<file path="config.mk">
export PLATFORM = asap7
export DESIGN_NAME = flick_conditioner
export DESIGN_NICKNAME = d
export VERILOG_FILES = /design/src/rtl/flick_conditioner.sv
export SDC_FILE = /design/constraint.sdc
export NUM_CORES = 1
export LEC_CHECK = 0
export BUFFER_PORTS_ARGS = -buffer_cell BUFx2_ASAP7_75t_R
export CAP_MARGIN = 20
export CORE_AREA = 1.5 1.5 7.3 7.5
export CORNER = TC
export CTS_CLUSTER_SIZE = 24
export DETAILED_ROUTE_END_ITERATION = 16
export DIE_AREA = 0 0 8.8 9
export GPL_TIMING_DRIVEN = 0
export SYNTH_ARGS = -nofsm -noshare
export SYNTH_HDL_FRONTEND = slang
export SYNTH_SLANG_ARGS = --single-unit
</file>
<file path="constraint.sdc">
# times in ps, capacitances in fF
create_clock -name clk -period 310 [get_ports clk]
set_clock_uncertainty 15 [all_clocks]
set_input_delay 77.5 -clock clk [delete_from_list [all_inputs] [get_ports clk]]
set_output_delay 77.5 -clock clk [all_outputs]
set_load 2 [all_outputs]
</file>
<file path="src/rtl/flick_conditioner.sv">
// Button conditioner for the lamp flasher: 2-FF sync, 4-state debounce, press pulse and
// a flick latch held until the flasher's stage moves or a timeout. Option: FLICK_LEVEL_PASS_EN.
module flick_conditioner #(
  parameter int DB_CYCLES   = 16,
  parameter int HOLD_CYCLES = 64
) (
  input  logic       clk,
  input  logic       rst,
  input  logic       btn_raw,
  input  logic [2:0] stage,
  output logic       btn_level,
  output logic       press_pulse,
  output logic       flick
);

  localparam int CW = (DB_CYCLES > 2) ? $clog2(DB_CYCLES) : 1;
  localparam int HW = (HOLD_CYCLES > 1) ? $clog2(HOLD_CYCLES) : 1;
  localparam logic [CW-1:0] CNT_LAST  = CW'(DB_CYCLES - 1);
  localparam logic [HW-1:0] HOLD_LAST = HW'(HOLD_CYCLES - 1);

  typedef enum logic [1:0] {DB_LOW, DB_RISE, DB_HIGH, DB_FALL} db_state_t;

  db_state_t     state_q, state_d;
  logic [CW-1:0] cnt_q, cnt_d;
  logic          sync1, btn_s;
  logic          level_d, pulse_d;
  logic [2:0]    stage_q;
  logic          latch_q;
  logic [HW-1:0] hold_q;
  logic          stage_chg;

  always_ff @(posedge clk or negedge rst) begin
    if (!rst) begin
      sync1 <= 1'b0;
      btn_s <= 1'b0;
    end else begin
      sync1 <= btn_raw;
      btn_s <= sync1;
    end
  end

  always_ff @(posedge clk or negedge rst) begin
    if (!rst) begin
      state_q     <= DB_LOW;
      cnt_q       <= '0;
      btn_level   <= 1'b0;
      press_pulse <= 1'b0;
    end else begin
      state_q     <= state_d;
      cnt_q       <= cnt_d;
      btn_level   <= level_d;
      press_pulse <= pulse_d;
    end
  end

  // cnt is cleared on every state exit, so it can never run past CNT_LAST
  always_comb begin
    state_d = state_q;
    cnt_d   = cnt_q;
    level_d = btn_level;
    pulse_d = 1'b0;
    case (state_q)
      DB_LOW: begin
        if (btn_s) begin
          state_d = DB_RISE;
          cnt_d   = '0;
        end
      end
      DB_RISE: begin
        if (!btn_s) begin
          state_d = DB_LOW;
          cnt_d   = '0;
        end else if (cnt_q == CNT_LAST) begin
          state_d = DB_HIGH;
          cnt_d   = '0;
          level_d = 1'b1;
          pulse_d = 1'b1;
        end else begin
          cnt_d = cnt_q + CW'(1);
        end
      end
      DB_HIGH: begin
        if (!btn_s) begin
          state_d = DB_FALL;
          cnt_d   = '0;
        end
      end
      DB_FALL: begin
        if (btn_s) begin
          state_d = DB_HIGH;
          cnt_d   = '0;
        end else if (cnt_q == CNT_LAST) begin
          state_d = DB_LOW;
          cnt_d   = '0;
          level_d = 1'b0;
        end else begin
          cnt_d = cnt_q + CW'(1);
        end
      end
      default: begin
        state_d = DB_LOW;
        cnt_d   = '0;
        level_d = 1'b0;
      end
    endcase
  end

  assign stage_chg = (stage != stage_q);

  // a fresh press outranks consumption/timeout so a new request is never lost
  always_ff @(posedge clk or negedge rst) begin
    if (!rst) begin
      stage_q <= 3'd0;
      latch_q <= 1'b0;
      hold_q  <= '0;
    end else begin
      stage_q <= stage;
      if (press_pulse) begin
        latch_q <= 1'b1;
        hold_q  <= '0;
      end else if (latch_q) begin
        if (stage_chg || hold_q == HOLD_LAST) begin
          latch_q <= 1'b0;
          hold_q  <= '0;
        end else begin
          hold_q <= hold_q + HW'(1);
        end
      end
    end
  end

`ifdef FLICK_LEVEL_PASS_EN
  assign flick = latch_q | btn_level;
`else
  assign flick = latch_q;
`endif

endmodule

</file>
<file path="asap7_excerpts/config.mk">
# Some lines of asap7/config.mk
# A value set with ?= is a default, which the design's own settings replace.
export DONT_USE_CELLS          = *x1p*_ASAP7* *xp*_ASAP7*
export DONT_USE_CELLS          += SDF* ICG*
export MIN_ROUTING_LAYER       ?= M2
export MIN_CLK_ROUTING_LAYER   ?= M4
export MAX_ROUTING_LAYER       ?= M7
</file>
<file path="asap7_excerpts/tech.lef">
# Some lines of asap7/lef/asap7_tech_1x_201209.lef
LAYER M2
  TYPE ROUTING ;
  DIRECTION HORIZONTAL ;
  WIDTH 0.018 ;
  PITCH 0.045 0.036 ;
END M2
LAYER M3
  TYPE ROUTING ;
  DIRECTION VERTICAL ;
  PITCH 0.036 ;
  WIDTH 0.018 ;
END M3
LAYER M4
  TYPE ROUTING ;
  DIRECTION HORIZONTAL ;
  PITCH 0.048 ;
  WIDTH 0.024 ;
END M4
LAYER M5
  TYPE ROUTING ;
  DIRECTION VERTICAL ;
  PITCH 0.048 ;
  WIDTH 0.024 ;
END M5
LAYER M6
  TYPE ROUTING ;
  DIRECTION HORIZONTAL ;
  PITCH 0.064 ;
  WIDTH 0.032 ;
END M6
LAYER M7
  TYPE ROUTING ;
  DIRECTION VERTICAL ;
  PITCH 0.064 ;
  WIDTH 0.032 ;
  TYPE ROUTING ;
  DIRECTION VERTICAL ;
END M7
# Some lines of asap7/lef/asap7sc7p5t_28_R_1x_220121a.lef
SITE asap7sc7p5t
  CLASS CORE ;
  SIZE 0.054 BY 0.270 ;
END asap7sc7p5t
</file>
<file path="asap7_excerpts/setRC.tcl">
# Some lines of asap7/setRC.tcl
# kohm/um and fF/um, for estimates until the routed wires are extracted.
set_layer_rc -layer M2 -resistance 4.62311E-02 -capacitance 1.84542E-01
set_layer_rc -layer M3 -resistance 3.63251E-02 -capacitance 1.53955E-01
set_layer_rc -layer M4 -resistance 2.03083E-02 -capacitance 1.89434E-01
set_layer_rc -layer M5 -resistance 1.93005E-02 -capacitance 1.71593E-01
set_layer_rc -layer M6 -resistance 1.18619E-02 -capacitance 1.76146E-01
set_layer_rc -layer M7 -resistance 1.25311E-02 -capacitance 1.47030E-01
set_wire_rc -signal -resistance 3.23151E-02 -capacitance 1.73323E-01
set_wire_rc -clock -resistance 5.13971E-02 -capacitance 1.44549E-01
</file>
<file path="asap7_excerpts/cells.lib">
/* An excerpt, not the whole library; the values are those that the flow read. Cells: for some kinds
   of gate, the type with the most instances after synthesis of run 1. It also covers part of the
   worst setup path after synthesis of run 1. Delay tables are given for some arcs of that path. Of
   an arc's conditions, only those that set its delay on the path are kept. Further tables are
   examples, with their first few index points only. All files have the units and conditions of the
   first. Everything else is left out. */
/* asap7/lib/NLDM/asap7sc7p5t_AO_RVT_TT_nldm_211120.lib.gz */
library (asap7sc7p5t_AO_RVT_TT_nldm_211120) {
  delay_model : table_lookup;
  capacitive_load_unit (1,ff);
  leakage_power_unit : "1pW";
  time_unit : "1ps";
  voltage_unit : "1V";
  input_threshold_pct_fall : 50;
  input_threshold_pct_rise : 50;
  nom_temperature : 25;
  nom_voltage : 0.7;
  output_threshold_pct_fall : 50;
  output_threshold_pct_rise : 50;
  slew_lower_threshold_pct_fall : 10;
  slew_lower_threshold_pct_rise : 10;
  slew_upper_threshold_pct_fall : 90;
  slew_upper_threshold_pct_rise : 90;
  operating_conditions (PVT_0P7V_25C) {
    process : 1;
    temperature : 25;
    voltage : 0.7;
  }
  cell (AO21x1_ASAP7_75t_R) {
    area : 0.08748;
    leakage_power () {
      value : 121.333;
    }
    pin (Y) {
      direction : output;
      function : "(A1 * A2) + (B)";
    }
    pin (A1) {
      direction : input;
      capacitance : 0.556025;
      rise_capacitance : 0.556025;
      fall_capacitance : 0.547479;
    }
    pin (A2) {
      direction : input;
      capacitance : 0.57002;
      rise_capacitance : 0.57002;
      fall_capacitance : 0.56961;
    }
    pin (B) {
      direction : input;
      capacitance : 0.570737;
      rise_capacitance : 0.56451;
      fall_capacitance : 0.570737;
    }
  }
}
/* asap7/lib/NLDM/asap7sc7p5t_INVBUF_RVT_TT_nldm_220122.lib.gz */
library (asap7sc7p5t_INVBUF_RVT_TT_nldm_211120) {
  cell (INVx1_ASAP7_75t_R) {
    area : 0.04374;
    leakage_power () {
      value : 51.1588;
    }
    pin (Y) {
      direction : output;
      function : "!A";
    }
    pin (A) {
      direction : input;
      capacitance : 0.619928;
      rise_capacitance : 0.619928;
      fall_capacitance : 0.619647;
    }
  }
}
/* asap7/lib/NLDM/asap7sc7p5t_OA_RVT_TT_nldm_211120.lib.gz */
library (asap7sc7p5t_OA_RVT_TT_nldm_211120) {
  cell (OA21x2_ASAP7_75t_R) {
    area : 0.10206;
    leakage_power () {
      value : 177.822;
    }
    pin (Y) {
      direction : output;
      function : "(A1 * B) + (A2 * B)";
    }
    pin (A1) {
      direction : input;
      capacitance : 0.554684;
      rise_capacitance : 0.547145;
      fall_capacitance : 0.554684;
    }
    pin (A2) {
      direction : input;
      capacitance : 0.584891;
      rise_capacitance : 0.583924;
      fall_capacitance : 0.584891;
    }
    pin (B) {
      direction : input;
      capacitance : 0.572654;
      rise_capacitance : 0.572654;
      fall_capacitance : 0.565111;
    }
  }
}
/* asap7/lib/NLDM/asap7sc7p5t_SEQ_RVT_TT_nldm_220123.lib */
library (asap7sc7p5t_SEQ_RVT_TT_nldm_220123) {
  power_lut_template (passive_power_template_7x1) {
    variable_1 : input_transition_time;
  }
  cell (DFFASRHQNx1_ASAP7_75t_R) {
    area : 0.37908;
    leakage_power () {
      value : 288.555;
    }
    pin (QN) {
      direction : output;
      function : "IQN";
    }
    pin (CLK) {
      direction : input;
      capacitance : 0.462899;
      rise_capacitance : 0.462899;
      fall_capacitance : 0.461096;
      internal_power () {
        when : "(!D * !RESETN * !SETN * !QN)";
        rise_power (passive_power_template_7x1) {
          index_1 ("5, 10, 20");
          values ( \
            "0.267014, 0.264108, 0.259228" \
          );
        }
      }
    }
    pin (D) {
      direction : input;
      capacitance : 0.561679;
      rise_capacitance : 0.561679;
      fall_capacitance : 0.558755;
    }
    pin (RESETN) {
      direction : input;
      capacitance : 0.73979;
      rise_capacitance : 0.73979;
      fall_capacitance : 0.737324;
    }
    pin (SETN) {
      direction : input;
      capacitance : 1.07945;
      rise_capacitance : 1.07724;
      fall_capacitance : 1.07945;
    }
    ff (IQN,IQNN) {
      clear : "!SETN";
      clocked_on : "CLK";
      next_state : "!D";
      preset : "!RESETN";
    }
  }
}
/* asap7/lib/NLDM/asap7sc7p5t_SIMPLE_RVT_TT_nldm_211120.lib.gz */
library (asap7sc7p5t_SIMPLE_RVT_TT_nldm_211120) {
  lu_table_template (delay_template_7x7_x1) {
    variable_1 : input_net_transition;
    variable_2 : total_output_net_capacitance;
  }
  cell (AND3x4_ASAP7_75t_R) {
    area : 0.20412;
    pin (Y) {
      direction : output;
      function : "(A * B * C)";
      timing () {
        related_pin : "C";
        timing_sense : positive_unate;
        timing_type : combinational;
        cell_rise (delay_template_7x7_x1) {
          index_1 ("5, 10, 20, 40, 80, 160, 320");
          index_2 ("2.88, 5.76, 11.52, 23.04, 46.08, 92.16, 184.32");
          values ( \
            "27.9807, 32.2054, 39.2313, 51.5948, 74.9552, 120.961, 212.702", \
            "29.1977, 33.4311, 40.4512, 52.8164, 76.175, 122.193, 213.932", \
            "31.2124, 35.4305, 42.4532, 54.8187, 78.1851, 124.199, 215.941", \
            "34.5504, 38.8005, 45.8211, 58.2186, 81.5913, 127.594, 219.334", \
            "39.4374, 43.837, 51.0378, 63.6578, 87.092, 133.154, 224.854", \
            "46.3679, 50.9219, 58.3003, 71.0348, 94.6331, 140.882, 232.65", \
            "54.2965, 59.2569, 67.0111, 80.1116, 103.843, 149.985, 241.94" \
          );
        }
      }
    }
    pin (A) {
      direction : input;
      capacitance : 0.994911;
      rise_capacitance : 0.993495;
      fall_capacitance : 0.994911;
    }
    pin (B) {
      direction : input;
      capacitance : 0.952843;
      rise_capacitance : 0.952843;
      fall_capacitance : 0.916372;
    }
    pin (C) {
      direction : input;
      capacitance : 0.984791;
      rise_capacitance : 0.984791;
      fall_capacitance : 0.947261;
    }
  }
  cell (OR3x1_ASAP7_75t_R) {
    area : 0.08748;
    leakage_power () {
      value : 98.7865;
    }
    pin (Y) {
      direction : output;
      function : "(A) + (B) + (C)";
    }
    pin (A) {
      direction : input;
      capacitance : 0.591509;
      rise_capacitance : 0.591509;
      fall_capacitance : 0.589412;
    }
    pin (B) {
      direction : input;
      capacitance : 0.553062;
      rise_capacitance : 0.541743;
      fall_capacitance : 0.553062;
    }
    pin (C) {
      direction : input;
      capacitance : 0.553348;
      rise_capacitance : 0.540973;
      fall_capacitance : 0.553348;
    }
  }
  cell (XOR2x2_ASAP7_75t_R) {
    area : 0.16038;
    pin (Y) {
      direction : output;
      function : "(A * !B) + (!A * B)";
      timing () {
        related_pin : "B";
        timing_sense : negative_unate;
        timing_type : combinational;
        when : "A";
        cell_rise (delay_template_7x7_x1) {
          index_1 ("5, 10, 20, 40, 80, 160, 320");
          index_2 ("1.44, 2.88, 5.76, 11.52, 23.04, 46.08, 92.16");
          values ( \
            "32.5345, 36.3248, 42.84, 54.7157, 77.7193, 123.356, 214.509", \
            "34.2749, 38.0655, 44.5554, 56.4433, 79.4343, 125.095, 216.234", \
            "37.7394, 41.5295, 48.0387, 59.902, 82.9035, 128.555, 219.702", \
            "43.6157, 47.4716, 53.9766, 65.8144, 88.7999, 134.452, 225.6", \
            "52.0016, 55.7896, 62.2897, 74.1808, 97.1982, 142.854, 233.986", \
            "63.9462, 67.7605, 74.2719, 86.1931, 109.219, 154.952, 246.014", \
            "81.2097, 85.0174, 91.5746, 103.507, 126.559, 172.199, 263.328" \
          );
        }
      }
    }
    pin (A) {
      direction : input;
      capacitance : 0.920837;
      rise_capacitance : 0.839147;
      fall_capacitance : 0.920837;
    }
    pin (B) {
      direction : input;
      capacitance : 0.972031;
      rise_capacitance : 0.972031;
      fall_capacitance : 0.964337;
    }
  }
}
</file>
* Cells and area after synthesis of run 1, for the excerpt's cell types
** Cells by type
- DFFASRHQNx1 :: number 20, area of all instances 7.582 sq um
- INVx1 :: number 12, area of all instances 0.525 sq um
- AO21x1 :: number 8, area of all instances 0.700 sq um
- OR3x1 :: number 6, area of all instances 0.525 sq um
- OA21x2 :: number 5, area of all instances 0.510 sq um
- XOR2x2 :: number 3, area of all instances 0.481 sq um
- AND3x4 :: number 1, area of all instances 0.204 sq um
- types not in the excerpt (18) :: number 39, area of all instances 3.820 sq um
- total :: number 94, area of all instances 14.347 sq um

* Slew, load and delay along the worst setup path after synthesis of run 1
Ideal clock, no wire load.
** Launch
- Path kind :: input port to flip-flop
- Arrival at the input port :: 77.5 ps
** Arcs
- XOR2x2 :: arc B -> Y, edges fall -> rise, input slew 0.0 ps, output load 0.98 fF, cell delay 29.6 ps
- AND3x4 :: arc C -> Y, edges rise -> rise, input slew 10.8 ps, output load 4.11 fF, cell delay 31.2 ps
- AND5x1 :: arc D -> Y, edges rise -> rise, input slew 17.2 ps, output load 0.54 fF, cell delay 41.2 ps
- OR3x1 :: arc B -> Y, edges rise -> rise, input slew 15.4 ps, output load 0.56 fF, cell delay 16.5 ps
** End of the path
- Arrival time :: 196.0 ps
- Data required time :: 276.2 ps
- Slack :: 80.2 ps

==> out/results.tsv, run 1 <==
metric	value	unit
hp-class	in2reg	
rr_startpoint	cnt_q[0]	
yosysMostFrequentCell	DFFASRHQNx1	
r2r_end	btn_level	
slew_viol_final	0	
start_util	43.79	%
first_iter_violations	19	
ys_warn_count	1	
ctsHoldBuffers	0	
htree_levels	1	
dieWidth	8.800	um
r2r_slack	71	ps
wirelength	223	um
grt_pass1_vias	867	
whs	9.167	ps
yosys-top-cells-area	DFFASRHQNx1, AO21x1, INVx1	
clock.fmax	3615	MHz
power_frac_seq	52.9	%
dpl.hpwl	164.8	um
ys_seq_elements	20	
drv_cap	0	
vias_per_cell	5.515	
power_switching	43.73	uW
synthToLayoutAreaGrowth	20.42	%
die-area	79.20	sq um
setup_viol	0	
syn_avg_cell_area	0.1526	sq um
coreArea	32.76	sq um
dieHeight	9	um
max-vdd-ir-drop	5.398	mV
dp_worst_setup_slack	53.06	ps
row_count	21	
io_buffers	8	
grt_max_degree	21	
cp.required	218	ps
finalSetupTns	0	ps
post-cts-setup-buffers	0	
synth_cell_types	25	
cts_resized	0	
hold_violations	0	
yosysTopAreaCell	DFFASRHQNx1	
cp-end-kind	primary output	
clock_path_buffers	2	
grt_first_pass_wirelength	392	um
critPathArrivalTime	184	ps
cts_tree	built	
rsz0062_at_grt	no	
insertion_delay	47	ps
antenna_cells	0	
final_layout_size_suffix_gt1_share	28.00	%
fin_util	52.74	%
run_status	finished, final reports clean	
crit_end	flick	
p_per_area	7296	nW/um^2
wire_per_inst	1.335	um
start_kind	flip-flop	
clk_pin_slew	37	ps
critical_path_class	reg2out	
p_leak	11.37	nW
ant_nets	0	
grt_usage	3.746	%
dr_total_vias	921	
crit_start	flick	
worst_slack	33.40	ps
synth-async-reset-ratio	100.0	%
drc	0	
yosys-top-cells-count	DFFASRHQNx1, INVx1, AO21x1, OR3x1	
gr-total-overflow	0	
ioPinCount	9	
slew_headroom	73.09	%
reg2reg_depth	4	
pwr-share-comb	18.5	%
path_max_fanout	9	
intPower	82.31	uW
first_pass_iters	4	
fin_nets	132	
worst_pin_slew	86.12	ps
numCtsBuffers	3	
yosysSeqAreaShare	52.85	%
p_clk_share	28.5	%
synth_top_area_share	52.85	%
gp_congestion	0.4714	
synthesis.area	14.35	sq um
cts.sinks	20	
postSynthCellCount	94	
period_needed	276.6	ps
period_share	89.22	%
cts_root_buf	BUFx2	
p_sw_share	34.69	%
synthFlopType	DFFASRHQNx1	
[state kept, by name (all words and copies together), names as in the netlist]
signal and count:
hold_q 6, cnt_q 4, stage_q 3, state_q 2, btn_level 1, btn_s 1
flick 1, press_pulse 1, sync1 1
[routing by layer]
metal	share of wire [%]	wire, um	global-route usage (%)	vias up
M4	5.8	13	1.033	8
M5	2.2	5	1.258	0
M6	0	0	0	0
M3	48	107	7.079	31
M1	-	-	-	366
M2	43	97	8.964	516
M7	0	0	0	-
[cells in the final DEF, fill, tap and decap left out]
| cell | n |
|---|---|
| XNOR2x2 | 1 |
| AND4x1 | 2 |
| OR3x1 | 6 |
| OA21x2 | 5 |
| AO221x1 | 1 |
| AND5x1 | 2 |
| AND3x4 | 1 |
| NAND2x1 | 1 |
| AND3x1 | 5 |
| BUFx2 | 13 |
| TIEHIx1 | 20 |
| AND4x2 | 2 |
| NOR2x1 | 4 |
| OR4x1 | 4 |
| OA211x2 | 1 |
| INVx2 | 1 |
| AOI21x1 | 1 |
| AND2x2 | 5 |
| XOR2x2 | 3 |
| AO32x1 | 1 |
| DFFASRHQNx1 | 20 |
| AO21x1 | 8 |
| OAI21x1 | 3 |
| INVx3 | 1 |
| OR2x2 | 2 |
| INVx1 | 12 |
[how the worst min path moves through the flow]
stage            start    end  slack (ps)  depth (start not counted)
2_1_floorplan    sync1  btn_s          32                          1
5_1_grt        btn_raw  sync1           5                          1
4_1_cts        btn_raw  sync1           8                          1
3_5_place_dp     sync1  btn_s          34                          1
6_report       btn_raw  sync1           9                          1
3_3_place_gp     sync1  btn_s          33                          1
[power groups by stage]
| stage | sequential [mW] | clock [mW] | combinational (mW) |
|---|---|---|---|
| 3_3_place_gp | 0.0685 | 0 | 0.0232 |
| 4_1_cts | 0.0667 | 0.0375 | 0.0235 |
| 6_report | 0.0667 | 0.0360 | 0.0234 |
| 5_1_grt | 0.0672 | 0.0399 | 0.0248 |
| 3_5_place_dp | 0.0687 | 0 | 0.0234 |
| 2_1_floorplan | 0.0675 | 0 | 0.0196 |
[through the flow]
step                      power (mW)  cells  cell area (sq um)
after global placement       0.09165    163              16.99
after global routing          0.1319    167              17.28
final                         0.1261    167              17.28
after detailed placement     0.09204    163              16.99
after CTS                     0.1277    167              17.28
after floorplan              0.08711    113              15.18
[logic make-up (layout without fill, tap and decap cells)]
| logic type | after synthesis | count (layout) | share of synthesized area [%] |
|---|---|---|---|
| DFF | 20 | 20 | 52.85 |
| and+or+nand+nor | 34 | 34 | 22.97 |
| buffers and inverters | 15 | 27 | 5.081 |
| other | 1 | 20 | 0.3049 |
| xor gates and xnor gates | 4 | 4 | 4.472 |
| AOI/OAI and AO/OA | 20 | 20 | 14.33 |
[layout make-up]
cell class | instances | area, sq um
timing repair buffer | 8 | 0.5832
multi-input combinational | 58 | 5.992
fill | 189 | 15.48
buffer | 2 | 0.1458
inverter | 13 | 0.5832
tap | 42 | 1.225
tie | 20 | 0.8748
clock buffer | 3 | 0.2187
sequential | 20 | 7.582
clock inverter | 1 | 0.07290
[critical path: stages, from the launching register on]
cell	delay, ps
DFFASRHQNx1	62
BUFx2	33
INVx2	17
BUFx2	24
(Power assumes the default switching activity.)
==> inputs of run 2 (changes only) <==
--- a/config.mk
+++ b/config.mk
@@ -7,12 +7,13 @@
 export LEC_CHECK = 0
 export BUFFER_PORTS_ARGS = -buffer_cell BUFx2_ASAP7_75t_R
 export CAP_MARGIN = 20
-export CORE_AREA = 1.5 1.5 7.3 7.5
+export CORE_AREA = 1.5 1.5 6.6 6.8
 export CORNER = TC
 export CTS_CLUSTER_SIZE = 24
 export DETAILED_ROUTE_END_ITERATION = 16
-export DIE_AREA = 0 0 8.8 9
+export DIE_AREA = 0 0 8.1 8.3
 export GPL_TIMING_DRIVEN = 0
+export PLACE_DENSITY = 0.77
 export SYNTH_ARGS = -nofsm -noshare
 export SYNTH_HDL_FRONTEND = slang
 export SYNTH_SLANG_ARGS = --single-unit
==> run 2 against run 1 <==
  * Cell count is 2.4% lower
  * Register-to-register slack barely moved
  * Power up 6.2%
  * Via count is 0.54% higher
  * Flip-flop and latch count did not move
  * Setup slack better by 2.6 ps
  * Die area down 15%
  * Sequential share of layout area is essentially flat
  * Critical path type unchanged
  * Critical endpoint unchanged
  * Highest routed layer unchanged
==> out/results.tsv, run 2 (synthesized netlist as in run 1, its figures left out) <==
metric	value	unit	change
path_max_fanout	9		unchanged
mostFrequentLayoutCells	DFFASRHQNx1, TIEHIx1, BUFx2		
whs	10.15	ps	+0.9846 ps
vias_per_cell	5.681		+3.0%
multi_input_area	5.992	sq um	unchanged
r2r_end	btn_level		
cp.required	218	ps	about the same
max_flop_register	hold_q		
antenna_cells	0		unchanged
grt_pass1_vias	924		+6.6%
largest_register_ffs	6		unchanged
clock.fmax	3650	MHz	+0.95%
slowest_delay	60	ps	-2 ps
insertion_delay	47	ps	about the same
ioPinCount	9		unchanged
cts_root_buf	BUFx2		
worst_slack	36.00	ps	+2.592 ps
first_pass_iters	2		-2
rr_startpoint	cnt_q[0]		
hold_violations	0		unchanged
grt_usage	4.123	%	+0.38 points
rsz0062_at_grt	no		
grt_max_degree	21		unchanged
hp-class	in2reg		
start_kind	flip-flop		
r2r_slack	70	ps	about the same
wirelength	213	um	-4.5%
critPathTopFamily	buffers and inverters		
timing.critical_path.buf_inv	3		unchanged
clk_pin_slew	34	ps	-3 ps
htree_levels	1		unchanged
cts_tree	built		
ant_nets	0		unchanged
worstHoldStart	btn_raw		
clock_path_buffers	2		unchanged
period_needed	274.0	ps	-2.592 ps
dr_total_vias	926		+0.54%
crit_slowest_cell	DFFASRHQNx1		
critPathArrivalTime	182	ps	-3 ps
final_layout_size_suffix_gt1_share	28.00	%	unchanged
run_status	finished, final reports clean		
grt_first_pass_wirelength	373	um	-4.8%
coreArea	26.04	sq um	-21%
place_inst	159		-2.5%
path_cells	BUFx2 > INVx2 > BUFx2		
p_leak	11.53	nW	+1.4%
crit_top_cell	BUFx2		
cp-end-kind	primary output		
period_share	88.39	%	-0.84 points
critical_path_class	reg2out		
fill_cells	140		-26%
row_count	19		-9.5%
reg2reg_depth	4		unchanged
wire_per_inst	1.307	um	-2.1%
start_util	55.10	%	+11 points
io_buffers	8		unchanged
drc	0		unchanged
numCtsBuffers	3		unchanged
top_regs	hold_q: 6 flops, cnt_q: 4 flops, stage_q: 3 flops		
fin_nets	132		unchanged
die-area	67.23	sq um	-15%
first_iter_violations	22		+3
cts.sinks	20		unchanged
fin_cells	163		-2.4%
slew_viol_final	0		unchanged
crit_start	flick		
slew_headroom	74.04	%	+0.95 points
dpl.hpwl	167.1	um	+1.4%
ctsHoldBuffers	0		unchanged
setup_viol	0		unchanged
dp_worst_setup_slack	55.32	ps	+2.261 ps
hold_path_depth	1		unchanged
holdPathEnd	sync1		
cts_resized	0		unchanged
worst_pin_slew	83.08	ps	-3.031 ps
p_per_area	7758	nW/um^2	+6.3%
drv_cap	0		unchanged
gr-total-overflow	0		unchanged
post-cts-setup-buffers	0		unchanged
dieWidth	8.100	um	-8.0%
fin_util	66.29	%	+14 points
dieHeight	8.300	um	-7.8%
finalSetupTns	0	ps	unchanged
regArea	7.582	sq um	unchanged
synthToLayoutAreaGrowth	20.32	%	about the same
gp_congestion	0.5135		+8.9%
max-vdd-ir-drop	3.399	mV	-37%
## run 2: cell types whose count changed in the layout (fill, tap and decap cells not counted)
| cell | delta |
|---|---|
| BUFx8 | +1 |
| INVx3 | -1 |
## run 2: through the flow
stage	total power, mW	cell area, sq um
floorplan	0.08711	15.18
global placement	0.09129	16.87
detailed placement	0.09224	16.87
CTS	0.1347	17.26
global route	0.1391	17.26
finish	0.1339	17.26
## run 2: worst max path at each step
stage | to | slack (ps) | cells after the start
floorplan | hold_q[4] | 80 | 4
global placement | hold_q[1] | 55 | 5
detailed placement | hold_q[1] | 55 | 5
CTS | flick | 35 | 3
global route | flick | 27 | 3
finish | flick | 36 | 3
## run 2: layout make-up
cell class / instances / share of cell area, %
tie: 20 / 5.068
inverter: 13 / 3.378
multi-input combinational: 58 / 34.71
clock buffer: 4 / 2.280
buffer: 2 / 0.8446
tap: 38 / 6.419
sequential: 20 / 43.92
timing repair buffer: 8 / 3.378
## run 2: per-layer routing
metal	global-route usage [%]	vias to the layer above	routed length [um]
M7	0	-	0
M6	0	0	0
M5	1.063	0	5
M4	1.802	6	19
M3	8.811	49	112
M2	8.365	505	75
M1	-	366	-
## run 2: report_power, final
part	switching [mW]	leakage (nW)	internal, mW
registers	0.00845	3.10	0.0585
clock network	0.0227	0.443	0.0208
logic	0.0110	7.99	0.0125
==> inputs of run 3 (changes only) <==
--- a/config.mk
+++ b/config.mk
@@ -7,13 +7,15 @@
 export LEC_CHECK = 0
 export BUFFER_PORTS_ARGS = -buffer_cell BUFx2_ASAP7_75t_R
 export CAP_MARGIN = 20
-export CORE_AREA = 1.5 1.5 6.6 6.8
+export CELL_PAD_IN_SITES_DETAIL_PLACEMENT = 0
+export CELL_PAD_IN_SITES_GLOBAL_PLACEMENT = 1
+export CORE_AREA = 1.5 1.5 7.2 7.4
 export CORNER = TC
 export CTS_CLUSTER_SIZE = 24
 export DETAILED_ROUTE_END_ITERATION = 16
-export DIE_AREA = 0 0 8.1 8.3
+export DIE_AREA = 0 0 8.7 8.9
 export GPL_TIMING_DRIVEN = 0
-export PLACE_DENSITY = 0.77
+export PLACE_DENSITY_LB_ADDON = 0.1
 export SYNTH_ARGS = -nofsm -noshare
 export SYNTH_HDL_FRONTEND = slang
 export SYNTH_SLANG_ARGS = --single-unit
==> run 3 against run 2 <==
  * Critical path depth unchanged
  * Non-clock buffer count unchanged
  * Clock-buffer cell count down 1
  * Global-route usage is 0.24 points lower
  * Sequential power is essentially flat
  * Die area increased by 15%
  * Fmax shrank 0.37%
  * Combinational power barely moved
  * Final area shrank 0.34%
  * Power shrank 8.9%
  * Core utilization decreased by 13 points
==> out/results.tsv, run 3 (synthesized netlist as in run 1, its figures left out) <==
metric	value	unit	change
highest_layer	M5		
clk_pin_slew	31	ps	-2 ps
holdPathEnd	sync1		
io_buffers	8		unchanged
p_per_area	7092	nW/um^2	-8.6%
dieHeight	8.900	um	+7.2%
antenna_cells	0		unchanged
wirelength	228	um	+7.0%
synthToLayoutAreaGrowth	19.92	%	
reg2reg_depth	4		unchanged
insertion_delay	45	ps	about the same
gp_congestion	0.4804		-6.4%
slew_viol_final	0		unchanged
critPathTopFamily	buffers and inverters		
start_kind	flip-flop		
fin_nets	132		unchanged
wl_m2	90	um	+20%
ioPinCount	9		unchanged
top_regs	hold_q: 6 flops, cnt_q: 4 flops, stage_q: 3 flops		
drc	0		unchanged
worstHoldStart	btn_raw		
r2r_slack	68	ps	-2 ps
max-vdd-ir-drop	4.291	mV	+26%
final_layout_size_suffix_gt1_share	27.42	%	-0.58 points
hold_violations	0		unchanged
htree_levels	1		unchanged
timing.critical_path.buf_inv	3		unchanged
routed-wl-m3	109	um	-2.7%
ant_nets	0		unchanged
rsz0062_at_grt	no		
coreArea	32.15	sq um	+23%
dr_total_vias	920		-0.65%
worst_pin_slew	84.98	ps	+1.893 ps
start_util	44.63	%	-10 points
cts_tree	built		
critPathArrivalTime	183	ps	about the same
drv_cap	0		unchanged
rr_startpoint	cnt_q[0]		
hp-class	in2reg		
dieWidth	8.700	um	+7.4%
clock.fmax	3636	MHz	-0.37%
finalInstanceArea	17.20	sq um	-0.34%
p_leak	11.29	nW	-2.1%
cts_root_buf	BUFx2		
grt_first_pass_wirelength	396	um	+6.2%
cp.required	218	ps	about the same
post-cts-setup-buffers	0		unchanged
first_pass_iters	3		+1
clock_path_buffers	2		unchanged
grt_pass1_vias	895		-3.1%
mostFrequentLayoutCells	DFFASRHQNx1, TIEHIx1, BUFx2		
power.total	122.0	uW	-8.9%
numCtsBuffers	3		unchanged
critical_path_class	reg2out		
dpl_cell_area	16.99	sq um	+0.69%
period_needed	275.0	ps	+1.019 ps
dpl.hpwl	172.1	um	+3.0%
first_iter_violations	22		unchanged
grt_max_degree	21		unchanged
finalSetupTns	0	ps	unchanged
path_depth	3		unchanged
largest_register_ffs	6		unchanged
die-area	77.43	sq um	+15%
ctsHoldBuffers	0		unchanged
crit_top_cell	BUFx2		
grt_usage	3.882	%	-0.24 points
row_count	21		+2
setup_viol	0		unchanged
path_max_fanout	9		unchanged
r2r_end	btn_level		
cts_resized	0		unchanged
wire_per_inst	1.373	um	+5.1%
cts.sinks	20		unchanged
hold_path_depth	1		unchanged
path_cells	BUFx2 > INVx2 > BUFx2		
vias_per_cell	5.542		-2.4%
run_status	finished, final reports clean		
gr-total-overflow	0		unchanged
period_share	88.72	%	+0.33 points
crit_slowest_cell	DFFASRHQNx1		
max_flop_register	hold_q		
slowest_delay	60	ps	about the same
slew_headroom	73.44	%	-0.59 points
wl_m4	19	um	unchanged
cp-end-kind	primary output		
## run 3: report_power, final
part / internal, mW / total [mW] / switching, mW
clock network: 0.0101 / 0.0315 / 0.0214
logic: 0.0125 / 0.0236 / 0.0111
registers: 0.0585 / 0.0669 / 0.00840
## run 3: worst register-to-register path: cells and delay by family, from the launching register on
| kind | cells | stage delay (ps) |
|---|---|---|
| AND/OR/NAND/NOR | 2 | 79 |
| flip-flops | 1 | 86 |
| AO/OA/AOI/OAI | 2 | 47 |
## run 3: layout make-up
cell class	instances	area, sq um
Multi-Input combinational cell	58	5.992
Timing Repair Buffer	8	0.5832
Buffer	2	0.1458
Fill cell	178	14.94
Tap cell	42	1.225
Clock buffer	3	0.2187
Inverter	13	0.5832
Tie cell	20	0.8748
Sequential cell	20	7.582
## run 3: worst max-delay path by stage
stage | start | to | slack (ps)
after floorplan | stage[1] | hold_q[4] | 80
after global placement | stage[1] | hold_q[1] | 54
after global routing | flick | flick | 27
after CTS | flick | flick | 35
after detailed placement | stage[1] | hold_q[1] | 53
final | flick | flick | 35
## run 3: metrics by stage
step | hold slack (ps) | worst slack (ps) | utilization, % | std cells
2_1_floorplan | 31.63 | 80.21 | - | 113
3_3_place_gp | 33.42 | 54.02 | 52.83 | 163
3_5_place_dp | 34.21 | 53.31 | 52.83 | 163
4_1_cts | 11.61 | 35.21 | 53.51 | 166
5_1_grt | 8.549 | 26.55 | 53.51 | 166
6_report | 12.43 | 34.98 | 53.51 | 166
## run 3: layer usage
layer | vias up | global-route usage, %
M1 | 365 | -
M2 | 503 | 8.854
M3 | 44 | 7.266
M4 | 8 | 1.251
M5 | 0 | 1.624
M6 | 0 | 0
M7 | - | 0
